[src/rtl/apb_timer_bank.sv]
// apb_timer_bank
//   NUM_CH independent up-counting timers behind a single zero-wait-state APB
//   slave. Channel c occupies four registers at byte address 4*c:
//     +0 STATUS : [0] START (W1), [1] STOP (W1), [3:2] STATE, [4] RELOAD,
//                 [5] IRQ_EN, [6] DONE (sticky, W1C)
//     +1 GOAL   : compare value (RW)
//     +2 CURR   : current count (RO, writes flag pslverr)
//     +3 PRESC  : prescaler reload, tick every PRESC+1 running cycles (RW)
//
// Ports
//   clk      system / APB clock
//   preset   synchronous active-high reset
//   paddr    register address
//   psel     APB select
//   penable  APB access phase
//   pwrite   1 = write, 0 = read
//   pwdata   write data
//   prdata   read data (combinational, valid in the access phase)
//   pready   transfer complete (always zero wait states)
//   pslverr  transfer error (CURR write or address past the last channel)
//   irq      per-channel level interrupt, DONE & IRQ_EN
module apb_timer_bank #(
  parameter int NUM_CH     = 4,
  parameter int DATA_WIDTH = 8,
  parameter int ADDR_WIDTH = 4
) (
  input  logic                  clk,
  input  logic                  preset,
  input  logic [ADDR_WIDTH-1:0] paddr,
  input  logic                  psel,
  input  logic                  penable,
  input  logic                  pwrite,
  input  logic [DATA_WIDTH-1:0] pwdata,
  output logic [DATA_WIDTH-1:0] prdata,
  output logic                  pready,
  output logic                  pslverr,
  output logic [NUM_CH-1:0]     irq
);

  typedef enum logic [1:0] {
    ST_IDLE     = 2'd0,
    ST_RUNNING  = 2'd1,
    ST_COMPLETE = 2'd2,
    ST_PAUSED   = 2'd3
  } state_e;

  // Widening the address to 32 bits keeps the channel decode legal even when
  // only one channel exists (no zero-width channel field).
  logic [31:0] paddr_ext;
  logic        access;
  logic        addr_oob;
  logic        curr_wr;
  logic        xfer_err;
  logic        wr_en;
  logic [1:0]  reg_off;

  assign paddr_ext = 32'(paddr);
  assign access    = psel & penable;
  assign addr_oob  = (paddr_ext >= 32'(4 * NUM_CH));
  assign reg_off   = paddr_ext[1:0];
  assign curr_wr   = pwrite & (reg_off == 2'd2);
  assign xfer_err  = access & (addr_oob | curr_wr);
  assign wr_en     = access & pwrite & ~xfer_err;

  assign pready  = access;
  assign pslverr = xfer_err & ~preset;

  // STATUS bits above DONE are never stored.
  logic unused_pwdata;
  assign unused_pwdata = ^pwdata[DATA_WIDTH-1:7];

  logic [NUM_CH-1:0]                 ch_sel;
  logic [NUM_CH-1:0][DATA_WIDTH-1:0] ch_rdata;

  generate
    for (genvar gi = 0; gi < NUM_CH; gi++) begin : g_ch
      state_e                state_q, state_d;
      logic [DATA_WIDTH-1:0] goal_q, goal_d;
      logic [DATA_WIDTH-1:0] curr_q, curr_d;
      logic [DATA_WIDTH-1:0] presc_q, presc_d;
      logic [DATA_WIDTH-1:0] psc_q, psc_d;
      logic                  reload_q, reload_d;
      logic                  irq_en_q, irq_en_d;
      logic                  done_q, done_d;
      logic                  wr_status, wr_goal, wr_presc;
      logic                  start_cmd, stop_cmd;
      logic [DATA_WIDTH:0]   curr_inc;
      logic [DATA_WIDTH-1:0] status_rd;

      assign ch_sel[gi] = (paddr_ext[31:2] == 30'(gi));
      assign wr_status  = wr_en & ch_sel[gi] & (reg_off == 2'd0);
      assign wr_goal    = wr_en & ch_sel[gi] & (reg_off == 2'd1);
      assign wr_presc   = wr_en & ch_sel[gi] & (reg_off == 2'd3);
      assign start_cmd  = wr_status & pwdata[0];
      assign stop_cmd   = wr_status & pwdata[1];

      // One extra bit so CURR+1 at the top of the range still compares
      // as >= GOAL instead of wrapping to zero.
      assign curr_inc = {1'b0, curr_q} + (DATA_WIDTH + 1)'(1);

      always_comb begin
        state_d  = state_q;
        goal_d   = goal_q;
        curr_d   = curr_q;
        presc_d  = presc_q;
        psc_d    = psc_q;
        reload_d = reload_q;
        irq_en_d = irq_en_q;
        done_d   = done_q;

        if (wr_goal)  goal_d  = pwdata;
        if (wr_presc) presc_d = pwdata;
        if (wr_status) begin
          reload_d = pwdata[4];
          irq_en_d = pwdata[5];
          if (pwdata[6]) done_d = 1'b0;
        end

        // A STATUS command replaces counting for this cycle; STOP beats START.
        // Any DONE set below overrides a same-cycle W1C above.
        if (stop_cmd) begin
          if (state_q == ST_RUNNING) state_d = ST_PAUSED;
        end else if (start_cmd) begin
          if (state_q == ST_PAUSED) begin
            state_d = ST_RUNNING;
          end else if (goal_q == '0) begin
            curr_d  = '0;
            psc_d   = '0;
            done_d  = 1'b1;
            state_d = ST_COMPLETE;
          end else begin
            curr_d  = '0;
            psc_d   = '0;
            state_d = ST_RUNNING;
          end
        end else if (state_q == ST_RUNNING) begin
          if (psc_q == presc_q) begin
            psc_d = '0;
            if (curr_inc >= {1'b0, goal_q}) begin
              done_d = 1'b1;
              if (reload_q) begin
                curr_d = '0;
              end else begin
                curr_d  = goal_q;
                state_d = ST_COMPLETE;
              end
            end else begin
              curr_d = curr_inc[DATA_WIDTH-1:0];
            end
          end else begin
            psc_d = psc_q + 1'b1;
          end
        end
      end

      always_ff @(posedge clk) begin
        if (preset) begin
          state_q  <= ST_IDLE;
          goal_q   <= '0;
          curr_q   <= '0;
          presc_q  <= '0;
          psc_q    <= '0;
          reload_q <= 1'b0;
          irq_en_q <= 1'b0;
          done_q   <= 1'b0;
        end else begin
          state_q  <= state_d;
          goal_q   <= goal_d;
          curr_q   <= curr_d;
          presc_q  <= presc_d;
          psc_q    <= psc_d;
          reload_q <= reload_d;
          irq_en_q <= irq_en_d;
          done_q   <= done_d;
        end
      end

      always_comb begin
        status_rd      = '0;
        status_rd[6:0] = {done_q, irq_en_q, reload_q, state_q, 2'b00};
      end

      always_comb begin
        case (reg_off)
          2'd0:    ch_rdata[gi] = status_rd;
          2'd1:    ch_rdata[gi] = goal_q;
          2'd2:    ch_rdata[gi] = curr_q;
          default: ch_rdata[gi] = presc_q;
        endcase
      end

      assign irq[gi] = done_q & irq_en_q;
    end
  endgenerate

  logic [DATA_WIDTH-1:0] rd_mux;

  always_comb begin
    rd_mux = '0;
    for (int c = 0; c < NUM_CH; c++) begin
      if (ch_sel[c]) rd_mux = ch_rdata[c];
    end
  end

  assign prdata = (access & ~pwrite & ~addr_oob & ~preset) ? rd_mux : '0;

endmodule

[config.mk]
export PLATFORM = ihp-sg13g2
export DESIGN_NAME = apb_timer_bank
export DESIGN_NICKNAME = d
export VERILOG_FILES = /design/src/rtl/apb_timer_bank.sv
export SDC_FILE = /design/constraint.sdc
export NUM_CORES = 1
export LEC_CHECK = 0
export BUFFER_PORTS_ARGS = -buffer_cell sg13g2_buf_2
export CORE_MARGIN = 22
export CORE_UTILIZATION = 41
export DETAILED_ROUTE_END_ITERATION = 16
export PLACE_DENSITY = 0.69
export SLEW_MARGIN = 25
export SYNTH_ARGS = -nofsm -noshare
export SYNTH_HDL_FRONTEND = slang
export SYNTH_SLANG_ARGS = --single-unit
[constraint.sdc]
create_clock -name clk -period 3.4 [get_ports clk]
set_input_delay 0.51 -clock clk [delete_from_list [all_inputs] [get_ports clk]]
set_output_delay 0.51 -clock clk [all_outputs]
set_load 0.05 [all_outputs]
After elaboration in Yosys (flattened, before gate mapping)
Index checks and enable logic that the tools add are counted.
Storage, ports and cells
  word-level logic and storage cells: 272
  flip-flop bits (word level): 148
  bits of input ports: 17
  output and inout bits: 14
Operators by class
  order comparisons: 5
  bitwise gates (word level): 46
  add/sub/neg operators: 8
  reductions and logical operators: 34
  muxes and demuxes: 117
  equal/unequal tests: 30
Operators by type and width (count)
  $mux W8: 41
  $pmux W8 S3: 4
  $mux W2: 36
  $and A1 B1 Y1: 37
  $add A8 B1 Y9 const B: 4
  $ge A9 B8 Y1: 4
  $mux W1: 36
  $add A8 B1 Y8 const B: 4
  $eq A8 B8 Y1: 4
  $logic_not A8 Y1: 4
  $logic_not A30 Y1: 1
  $reduce_bool A3 Y1: 8
  $reduce_and A5 Y1: 4
  $eq A2 B2 Y1 const B: 8
  $reduce_and A4 Y1: 4
  $reduce_bool A2 Y1: 8
  $eq A2 B1 Y1 const B: 6
  $ne A3 B1 Y1 const B: 4
  $reduce_and A3 Y1: 4
  $ne A2 B1 Y1 const B: 4
  $ne A2 B2 Y1 const B: 4
  $not A1 Y1: 8
  $ge A4 B5 Y1 const B: 1
  $logic_not A2 Y1: 1
  $or A1 B1 Y1: 1

Longest topological paths before layout
Gate-level depths: netlist of run 1.
  depth in word-level cells: 14
  mapped depth: 13

Worst setup path before layout of run 1
No wires, ideal clock.
  kind: in2out
  start point: input port paddr[0]
  end point: output port prdata[0]
  buffers on the path: 4
  data arrival time: 1.851 ns
  path slack: 1.039 ns
  cell stages on the path: 7
  cell sequence: buf_1 -> buf_2 -> buf_1 -> buf_1 -> a22oi_1 -> mux4_1 -> nor2_1
On the way
  longest elaborated chain between the ends: 7
  elaborated cells between the ends (all ways): 16
  classes of those cells: order compare: 1; eq/ne: 2; mux: 9; bitwise: 3; reduce/logical: 1
Ends and longest elaborated chain
  from (decl): RTL line 29  | input logic [ADDR_WIDTH-1:0] paddr,
  $eq A2 B2 Y1, or another cell as far along: RTL line 184  | case (reg_off)
  $pmux W8 S3: RTL line 184
  $mux W8 (4 in series): RTL line 201  | if (ch_sel[c]) rd_mux = ch_rdata[c];
  $mux W8 (*): RTL line 205  | assign prdata = (access & ~pwrite & ~addr_oob & ~preset) ? rd_mux : '0;
  to (decl): RTL line 34  | output logic [DATA_WIDTH-1:0] prdata,
Mark *: on every way between the ends. The rest lies on a longest branch, timed or not.

Worst setup path after layout of run 1
  start point: input port paddr[1]
  end point: output port prdata[4]
The elaborated chain is that of the path after synthesis.

==> metrics.txt, run 1 <==
floorplan row count 57; Fill cells 2816; most used cell, CP buf_2; Core Area 46600 um^2; final hold slack 0.298 ns; antenna diode count 0; share of cells above drive strength 1 0.0581; H-tree depth 5; Metal4 Usage GRT 0.00318; die area 68000 um^2; first-pass GRT wire length 66300 um; CTS resizes 0; final worst path period need 2.51 ns; initial DRC count 705; postcts setup bufs 0; clock latency on the worst-skew pair 0.37 ns; Final Power 4.59 mW; register area share after synthesis 0.376; Max IR drop VDD 5.37 mV; endpoint class of the critical path primary output; GR peak layer Metal2; share of the synthesized area in the top cell type 0.376; max-slew violations 0; post-route setup slack 0.892 ns; Total Wirelength 42700 um; placer congestion estimate 0.508; number of antenna violations at the first check in global routing 0; Setup CP Type in2out; most frequent cell after synthesis nand2_1; Worst Hold End g_ch[2].curr_q[0]; Slowest cell on crit path mux4_1; detailed placer's ending HPWL 32600 um; Post-Place Cells 1453; I/O Pins 31; max-fanout violation count 1; Die X 261 um; Max Cap Violations 0; area leader, netlist dfrbpq_1; flops & latches, synth 148; GRT overflow 0; yosys warns 1; WL per Instance 28.2 um; status finished with violations; vias in the first global route 9654; cells on worst reg2reg path 10; CTS tree done; CP top delay family buffers and inverters; pre-CTS setup slack 0.836 ns; final worst-path cycle share 0.738; Finished Layout Cells 1514; critical path arrival 2.00 ns; Port-buffer cells 30; number of detailed-routing iterations run before antenna repair 5; CP Cell Sequence buf_2 -> buf_2 -> buf_1 -> buf_1 -> mux4_1 -> mux4_1 -> nor2b_1 -> buf_2; HP Class reg2reg; Metal3 GRT Util 0.128; via count 9854; reg2reg setup slack 1.22 ns; n_taps 0; worst r2r src g_ch[3].curr_q[1]; worst clock skew 0.00698 ns; most frequent cells after synthesis nand2_1, dfrbpq_1, a21oi_1, buf_1, o21ai_1; LEAKAGE 1650 nW; Initial Util 0.413; relative slew slack 0.796; endpoint of the lowest-slack register-to-register path g_ch[3].curr_q[4]; Setup TNS Final 0 ns; Clock Root Buffer buf_8; # DRC 0; Worst setup SP type input port; Routed Antenna Nets 0; Final Hold Fails 0; worst slew pin tran 0.512 ns; vias per inst 6.51; main flop type after synthesis dfrbpq_1; All-Layer GR Usage 0.0829; CP peak stage delay 0.30 ns; Die Height 261 um; area grow syn2layout 11.9%; top post-synthesis cells by area dfrbpq_1, nand2_1, a21oi_1, mux4_1, buf_1; failing checks fanout limit; clk buf depth 3; CP bufs+invs 5; hold_sp g_ch[2].curr_q[0]; CTS Sinks 148; CTS Hold Bufs 0; Clk pin slew, worst setup/hold paths 0.02 ns; pwr/cell area 213 nW/um^2; data required time of the critical path 2.89 ns; pin count of the biggest net entering global routing 17; nets@finish 1521; Metal2 Resource Use GR 0.210; post-synthesis cell count 1340; Hold Path Stages 2; fmax 399 MHz; Post-Syn Area 19300 um^2; TritonCTS buffer count 49; Netlist cell types 35; RSZ-0062 raised after global routing false; Critical Path Fanout Max 7; final setup violating endpoints 0; syn avg cell area 14.4 um^2
[how the worst max path moves through the flow]
stage / from / to / slack [ns] / cells past startpoint
after floorplan: paddr[0] / prdata[0] / 1.04 / 7
after global placement: paddr[1] / g_ch[3].curr_q[1] / 0.93 / 11
after detailed placement: paddr[3] / g_ch[1].curr_q[4] / 0.84 / 11
after CTS: paddr[0] / prdata[2] / 0.91 / 8
after global routing: paddr[1] / prdata[1] / 0.83 / 9
final: paddr[1] / prdata[4] / 0.89 / 8
[routing by layer]
layer / vias to the layer above / wire, um
Metal4: 8 / 2350
Metal2: 4563 / 21700
Metal3: 338 / 18600
Metal1: 4945 / -
Metal5: - / 58
[worst reg2reg max path, stage by stage, from the launching register on]
cell	delay, ns
dfrbpq_1	0.23
buf_1	0.15
and4_1	0.25
nand4_1	0.27
xor2_1	0.16
a22oi_1	0.13
inv_1	0.06
o21ai_1	0.28
buf_1	0.24
mux2_1	0.20
o21ai_1	0.08
[state kept, by name, indices dropped and copies added (netlist names)]
register / cells
g_ch.psc_q: 32
g_ch.presc_q: 32
g_ch.curr_q: 32
g_ch.irq_en_q: 4
g_ch.goal_q: 32
g_ch.reload_q: 4
g_ch.state_q: 8
g_ch.done_q: 4
[layout by cell type, fill, tap and decap left out]
cell      count
and3_1       14
nand4_1      20
dfrbpq_1    148
nor4_2        3
buf_1        85
buf_2        31
buf_16       16
or4_1         4
nand2_1     251
xor2_1       31
and4_1       13
a21oi_1     130
or2_1        12
a21o_1       23
tiehi       148
nand3_1      50
nor4_1       16
or3_1        13
a22oi_1      25
mux4_1       28
nor3_1       25
xnor2_1      29
mux2_1       31
nor3_2        1
nor2_2        2
nor2b_1      28
nand3b_1     10
and2_1       43
a221oi_1     28
nand2b_1     33
buf_8        33
inv_1        47
nor2_1       66
o21ai_1      75
nand2_2       2
[final cells by class]
cell class	instances	area (um^2)	share of cell area
Sequential cell	148	7250	0.336
Clock buffer	49	1500	0.0697
Tie cell	148	1070	0.0498
Inverter	35	191	0.00883
Multi-Input combinational cell	1006	10600	0.491
Clock inverter	12	65.3	0.00303
Timing Repair Buffer	116	898	0.0416
[logic make-up (layout without fill, tap and decap cells)]
kind of cell | Yosys count | after routing | synth area share
AND/OR/NAND/NOR | 606 | 606 | 0.273
AO/OA/AOI/OAI | 281 | 281 | 0.147
buffers and inverters | 185 | 212 | 0.0740
flip-flops | 148 | 148 | 0.376
XOR/XNOR | 60 | 60 | 0.0452
multiplexers | 59 | 59 | 0.0845
other | 1 | 148 | 0.000376
[report_power, final]
| part | internal [mW] | switching, mW |
|---|---|---|
| clock | 1.40 | 0.644 |
| sequential | 2.36 | 0.00376 |
| combinational | 0.0641 | 0.108 |
[per-stage QoR]
step / utilization / cell area (um^2)
2_1_floorplan: - / 20300
3_3_place_gp: 0.429 / 20000
3_5_place_dp: 0.429 / 20000
4_1_cts: 0.463 / 21600
5_1_grt: 0.463 / 21600
6_report: 0.463 / 21600
Note: power is estimated with default switching activity, not from simulation.
==> inputs of run 2 (changes only) <==
--- a/config.mk
+++ b/config.mk
@@ -9,7 +9,7 @@
 export CORE_MARGIN = 22
 export CORE_UTILIZATION = 41
 export DETAILED_ROUTE_END_ITERATION = 16
-export PLACE_DENSITY = 0.69
+export PLACE_DENSITY = 0.71
 export SLEW_MARGIN = 25
 export SYNTH_ARGS = -nofsm -noshare
 export SYNTH_HDL_FRONTEND = slang
==> constraint.sdc (replaced) <==
create_clock -name clk -period 2.2 [get_ports clk]
set_input_delay 0.33 -clock clk [delete_from_list [all_inputs] [get_ports clk]]
set_output_delay 0.33 -clock clk [all_outputs]
set_load 0.05 [all_outputs]
==> run 2 against run 1 <==
The run still ends with fanout limit unresolved. Via count rose by 1.9%. Clock skew rose by 0.0081 ns. Total power rose by 55%. Largest power group unchanged.
==> metrics.txt, run 2 (same netlist as run 1, synthesis figures left out) <==
LEAKAGE 1640 nW; share of cells above drive strength 1 0.0616; Die X 261 um; CTS resizes 0; pin count of the biggest net entering global routing 17; n_taps 0; Die Height 261 um; status finished with violations; final worst-path cycle share 0.928; worst slew pin tran 0.441 ns; Worst setup SP type input port; data required time of the critical path 1.87 ns; placer congestion estimate 0.512; vias per inst 6.51; CP Cell Sequence buf_2 -> buf_4 -> buf_1 -> buf_1 -> mux4_1 -> mux4_1 -> nor2b_1 -> buf_2; endpoint class of the critical path primary output; CTS tree done; critical path arrival 1.71 ns; initial DRC count 672; CP peak stage delay 0.31 ns; Comb power frac 0.038; H-tree depth 5; floorplan row count 57; CTS Sinks 148; clock share of power 0.448; Setup CP Type in2out; worst clock skew 0.0151 ns; clock latency on the worst-skew pair 0.38 ns; final setup violating endpoints 0; Final Hold Fails 0; detailed placer's ending HPWL 32400 um; Post-Place Cells 1482; area grow syn2layout 13.1%; fmax 490 MHz; failing checks fanout limit; HP Class in2reg; Setup TNS Final 0 ns; WL per Instance 27.7 um; final hold slack 0.199 ns; TritonCTS buffer count 49; Routed Antenna Nets 0; nets@finish 1550; Initial Util 0.413; I/O Pins 31; post-route setup slack 0.158 ns; number of antenna violations at the first check in global routing 0; Core Area 46600 um^2; RSZ-0062 raised after global routing false; number of detailed-routing iterations run before antenna repair 5; Max Cap Violations 0; first-pass GRT wire length 66500 um; Port-buffer cells 30; die area 68000 um^2; Clk pin slew, worst setup/hold paths 0.03 ns; P_int 5.93 mW; max-slew violations 0; pre-CTS setup slack 0.183 ns; vias in the first global route 9756; Total Wirelength 42700 um; Slowest cell on crit path mux4_1; NetSw 1.19 mW; Critical Path Fanout Max 8; CTS Hold Bufs 0; GRT overflow 0; # DRC 0; switch share 0.167; Clock Root Buffer buf_8; Flop pwr share 0.514; All-Layer GR Usage 0.0824; most common cell after layout, fill and taps aside nand2_1; relative slew slack 0.824; Finished Layout Cells 1543; clk buf depth 3; Max IR drop VDD 14.3 mV; final worst path period need 2.04 ns; via count 10.0k; pwr/cell area 326 nW/um^2; most frequent cells in the layout nand2_1, dfrbpq_1, tiehi, a21oi_1, buf_1; postcts setup bufs 0; antenna diode count 0; max-fanout violation count 1
==> run 2: changes by cell type in the layout (fill, tap and decap cells not counted), sizes merged <==
cell,previous run,this run
buf,165,194
==> run 2: per-layer routing <==
metal / wire (um) / up-vias / GRT usage
Metal4: 2500 / 4 / 0.00522
Metal3: 18800 / 379 / 0.128
Metal2: 21400 / 4650 / 0.206
Metal1: - / 5007 / -
Metal5: 20 / - / 0
==> run 2: area by class of cell <==
cell class | instances | area, um^2
inverters | 35 | 191
fillers | 2809 | 24800
flip-flops and latches | 148 | 7250
tie cells | 148 | 1070
clock buffers | 49 | 1500
clock inverters | 12 | 65.3
repair buffers | 145 | 1130
multi-input cells | 1006 | 10600
==> run 2: worst paths after layout <==
path | startpoint | to | slack (ns) | cells after the start
max reg2reg | g_ch[1].curr_q[3] | g_ch[1].curr_q[3] | 0.28 | 10
min reg2reg | g_ch[3].goal_q[3] | g_ch[3].goal_q[3] | 0.31 | 2
min | pwdata[1] | g_ch[2].presc_q[1] | 0.20 | 3
max | paddr[1] | prdata[3] | 0.16 | 8
==> run 2: worst max-delay path, delay by kind of cell <==
family        cells  cell delay (ns)
simple gates      1             0.09
mux               2             0.53
buf+inv           5             0.76
==> run 2: power by group through the flow <==
| stage | clock (mW) | sequential [mW] | combinational, mW |
|---|---|---|---|
| after global routing | 3.33 | 3.66 | 0.295 |
| after global placement | 0 | 3.69 | 0.261 |
| after floorplan | 0 | 3.69 | 0.201 |
| after detailed placement | 0 | 3.69 | 0.265 |
| after CTS | 3.20 | 3.66 | 0.266 |
| final | 3.19 | 3.66 | 0.273 |
==> run 2: per-stage QoR <==
stage           util  cell area [um^2]  total power, mW
2_1_floorplan      -             20300             3.89
3_3_place_gp   0.434             20200             3.95
3_5_place_dp   0.434             20200             3.95
4_1_cts        0.468             21800             7.13
5_1_grt        0.468             21800             7.29
6_report       0.468             21800             7.12
==> inputs of run 3 (changes only) <==
--- a/config.mk
+++ b/config.mk
@@ -10,6 +10,7 @@
 export CORE_UTILIZATION = 41
 export DETAILED_ROUTE_END_ITERATION = 16
 export PLACE_DENSITY = 0.71
+export RECOVER_POWER = 50
 export SLEW_MARGIN = 25
 export SYNTH_ARGS = -nofsm -noshare
 export SYNTH_HDL_FRONTEND = slang
==> constraint.sdc (replaced) <==
create_clock -name clk -period 1.7 [get_ports clk]
set_input_delay 0.255 -clock clk [delete_from_list [all_inputs] [get_ports clk]]
set_output_delay 0.255 -clock clk [all_outputs]
set_load 0.05 [all_outputs]
==> run 3 against run 2 <==
The flow still finishes with violations (fanout limit). Cell area increased by 6.4%. Combinational power increased by 41%. Via count increased by 5.2%. Sequential cell count unchanged. Final cell count increased by 7.0%. Die area unchanged. Critical path type unchanged.
==> metrics.txt, run 3 (same netlist as run 1, synthesis figures left out) <==
WL per Instance 27.1 um; Clk pin slew, worst setup/hold paths 0.03 ns; final worst path period need 1.69 ns; placer congestion estimate 0.505; status finished with violations; GRT overflow 0; Clock Root Buffer buf_8; vias in the first global route 10.0k; clock share of power 0.447; pin count of the biggest net entering global routing 17; Max Cap Violations 0; worst setup path startpoint paddr[0]; hold_sp pwdata[1]; detailed placer's ending HPWL 34000 um; share of cells above drive strength 1 0.116; Routed Antenna Nets 0; worst clock skew 0.0203 ns; Critical Path Fanout Max 8; RSZ-0062 raised after global routing true; Post-Place Cells 1574; CP Cell Sequence buf_1 -> buf_2 -> nor2b_2 -> buf_1 -> a22oi_1 -> mux4_1 -> nor2_2 -> buf_4; pre-CTS setup slack -0.127 ns; die area 68000 um^2; clock latency on the worst-skew pair 0.39 ns; LEAKAGE 1590 nW; Die Height 261 um; Worst Hold End g_ch[3].presc_q[1]; cells on worst reg2reg path 10; CTS tree done; Finished Layout Cells 1651; worst slew pin tran 0.314 ns; NetSw 1.56 mW; data required time of the critical path 1.44 ns; Setup CP Type in2out; Worst setup SP type input port; Initial Util 0.413; Port-buffer cells 30; Core Area 46600 um^2; CTS Sinks 148; first-pass GRT wire length 67700 um; CP bufs+invs 4; All-Layer GR Usage 0.0847; max-fanout violation count 1; Max IR drop VDD 23.0 mV; Hold Path Stages 3; Comb power frac 0.042; vias per inst 6.40; reg2reg setup slack 0.03 ns; Fill cells 2695; max-slew violations 0; area grow syn2layout 20.3%; fmax 593 MHz; critical path arrival 1.43 ns; clk buf depth 3; H-tree depth 5; final setup violating endpoints 0; worst r2r src g_ch[3].curr_q[2]; via count 10.6k; antenna diode count 0; floorplan row count 57; switch share 0.168; HP Class in2reg; I/O Pins 31; Final Hold Fails 0; # DRC 0; CP peak stage delay 0.27 ns; relative slew slack 0.875; P_int 7.70 mW; CP top delay family buffers and inverters; most common cell after layout, fill and taps aside nand2_1; endpoint class of the critical path primary output; Die X 261 um; most frequent cells in the layout nand2_1, buf_1, tiehi, a21oi_1, dfrbpq_1; nets@finish 1658; endpoint of the lowest-slack register-to-register path g_ch[3].curr_q[5]; Total Wirelength 44700 um; final worst-path cycle share 0.992; post-route setup slack 0.0143 ns; Slowest cell on crit path mux4_1; most used cell, CP buf_1; pwr/cell area 399 nW/um^2; initial DRC count 762; number of detailed-routing iterations run before antenna repair 5; Flop pwr share 0.512; failing checks fanout limit; number of antenna violations at the first check in global routing 0; n_taps 0; TritonCTS buffer count 49
run 3: changes by cell type in the layout (fill, tap and decap cells not counted), moves of 4 or more:
| cell | before | now |
|---|---|---|
| nor2b_2 | 0 | 5 |
| nor2b_1 | 28 | 23 |
| buf_8 | 33 | 54 |
| and4_1 | 13 | 9 |
| buf_1 | 107 | 167 |
| dfrbpq_2 | 0 | 28 |
| dfrbpq_1 | 148 | 120 |
| and4_2 | 0 | 4 |
| buf_4 | 1 | 17 |
| buf_2 | 37 | 48 |
run 3: per-stage QoR:
stage,total power [mW],utilization,hold slack (ns),cell area (um^2),TNS (ns)
detailed placement,5.14,0.453,0.304,21100,-1.50
global route,9.48,0.497,0.0775,23200,-0.674
global placement,5.13,0.453,0.296,21100,-0.812
floorplan,5.03,-,0.281,20400,0
CTS,9.26,0.488,0.0720,22700,-0.0110
finish,9.26,0.497,0.124,23200,0
run 3: timing repair:
| action | 4_1_cts | 5_1_grt |
|---|---|---|
| setup buffers | 3 | 16 |
| endpoints found under the setup margin | 18 | 50 |
| hold buffers | 0 | 0 |
| pin swaps | 4 | 25 |
| resized for setup | 19 | 81 |
run 3: area by class of cell:
| class | instances | area (um^2) | area share |
|---|---|---|---|
| Inverter | 35 | 192 | 0.00829 |
| Multi-Input combinational cell | 1006 | 10700 | 0.460 |
| Tie cell | 148 | 1070 | 0.0463 |
| Sequential cell | 148 | 7300 | 0.315 |
| Clock buffer | 49 | 1500 | 0.0648 |
| Timing Repair Buffer | 253 | 2390 | 0.103 |
| Clock inverter | 12 | 65.3 | 0.00282 |
run 3: power groups by stage:
stage / clock (mW) / combinational (mW) / sequential (mW)
global route: 4.34 / 0.413 / 4.73
finish: 4.14 / 0.385 / 4.74
CTS: 4.16 / 0.368 / 4.73
detailed placement: 0 / 0.366 / 4.77
global placement: 0 / 0.362 / 4.77
floorplan: 0 / 0.260 / 4.77
run 3: worst max-delay path by stage:
stage,cells after the start,slack (ns),to
global placement,12,-0.10,g_ch[1].curr_q[2]
detailed placement,12,-0.13,g_ch[1].curr_q[2]
CTS,5,-0.01,prdata[3]
floorplan,8,0.03,prdata[0]
finish,8,0.01,prdata[0]
global route,9,-0.07,g_ch[3].state_q[1]
run 3: worst register-to-register path: cells and delay by family, from the launching register on:
| family | cells | stage delay (ns) |
|---|---|---|
| AO/OA/AOI/OAI | 3 | 0.36 |
| flip-flops | 1 | 0.20 |
| AND/OR/NAND/NOR | 3 | 0.54 |
| XOR/XNOR | 1 | 0.15 |
| buffers and inverters | 3 | 0.30 |
run 3: layer usage:
layer   wire [um]  GRT usage  share of wire
Metal5         72          0         0.0016
Metal4       2420    0.00261          0.054
Metal3      19800      0.135           0.44
Metal2      22400      0.209           0.50
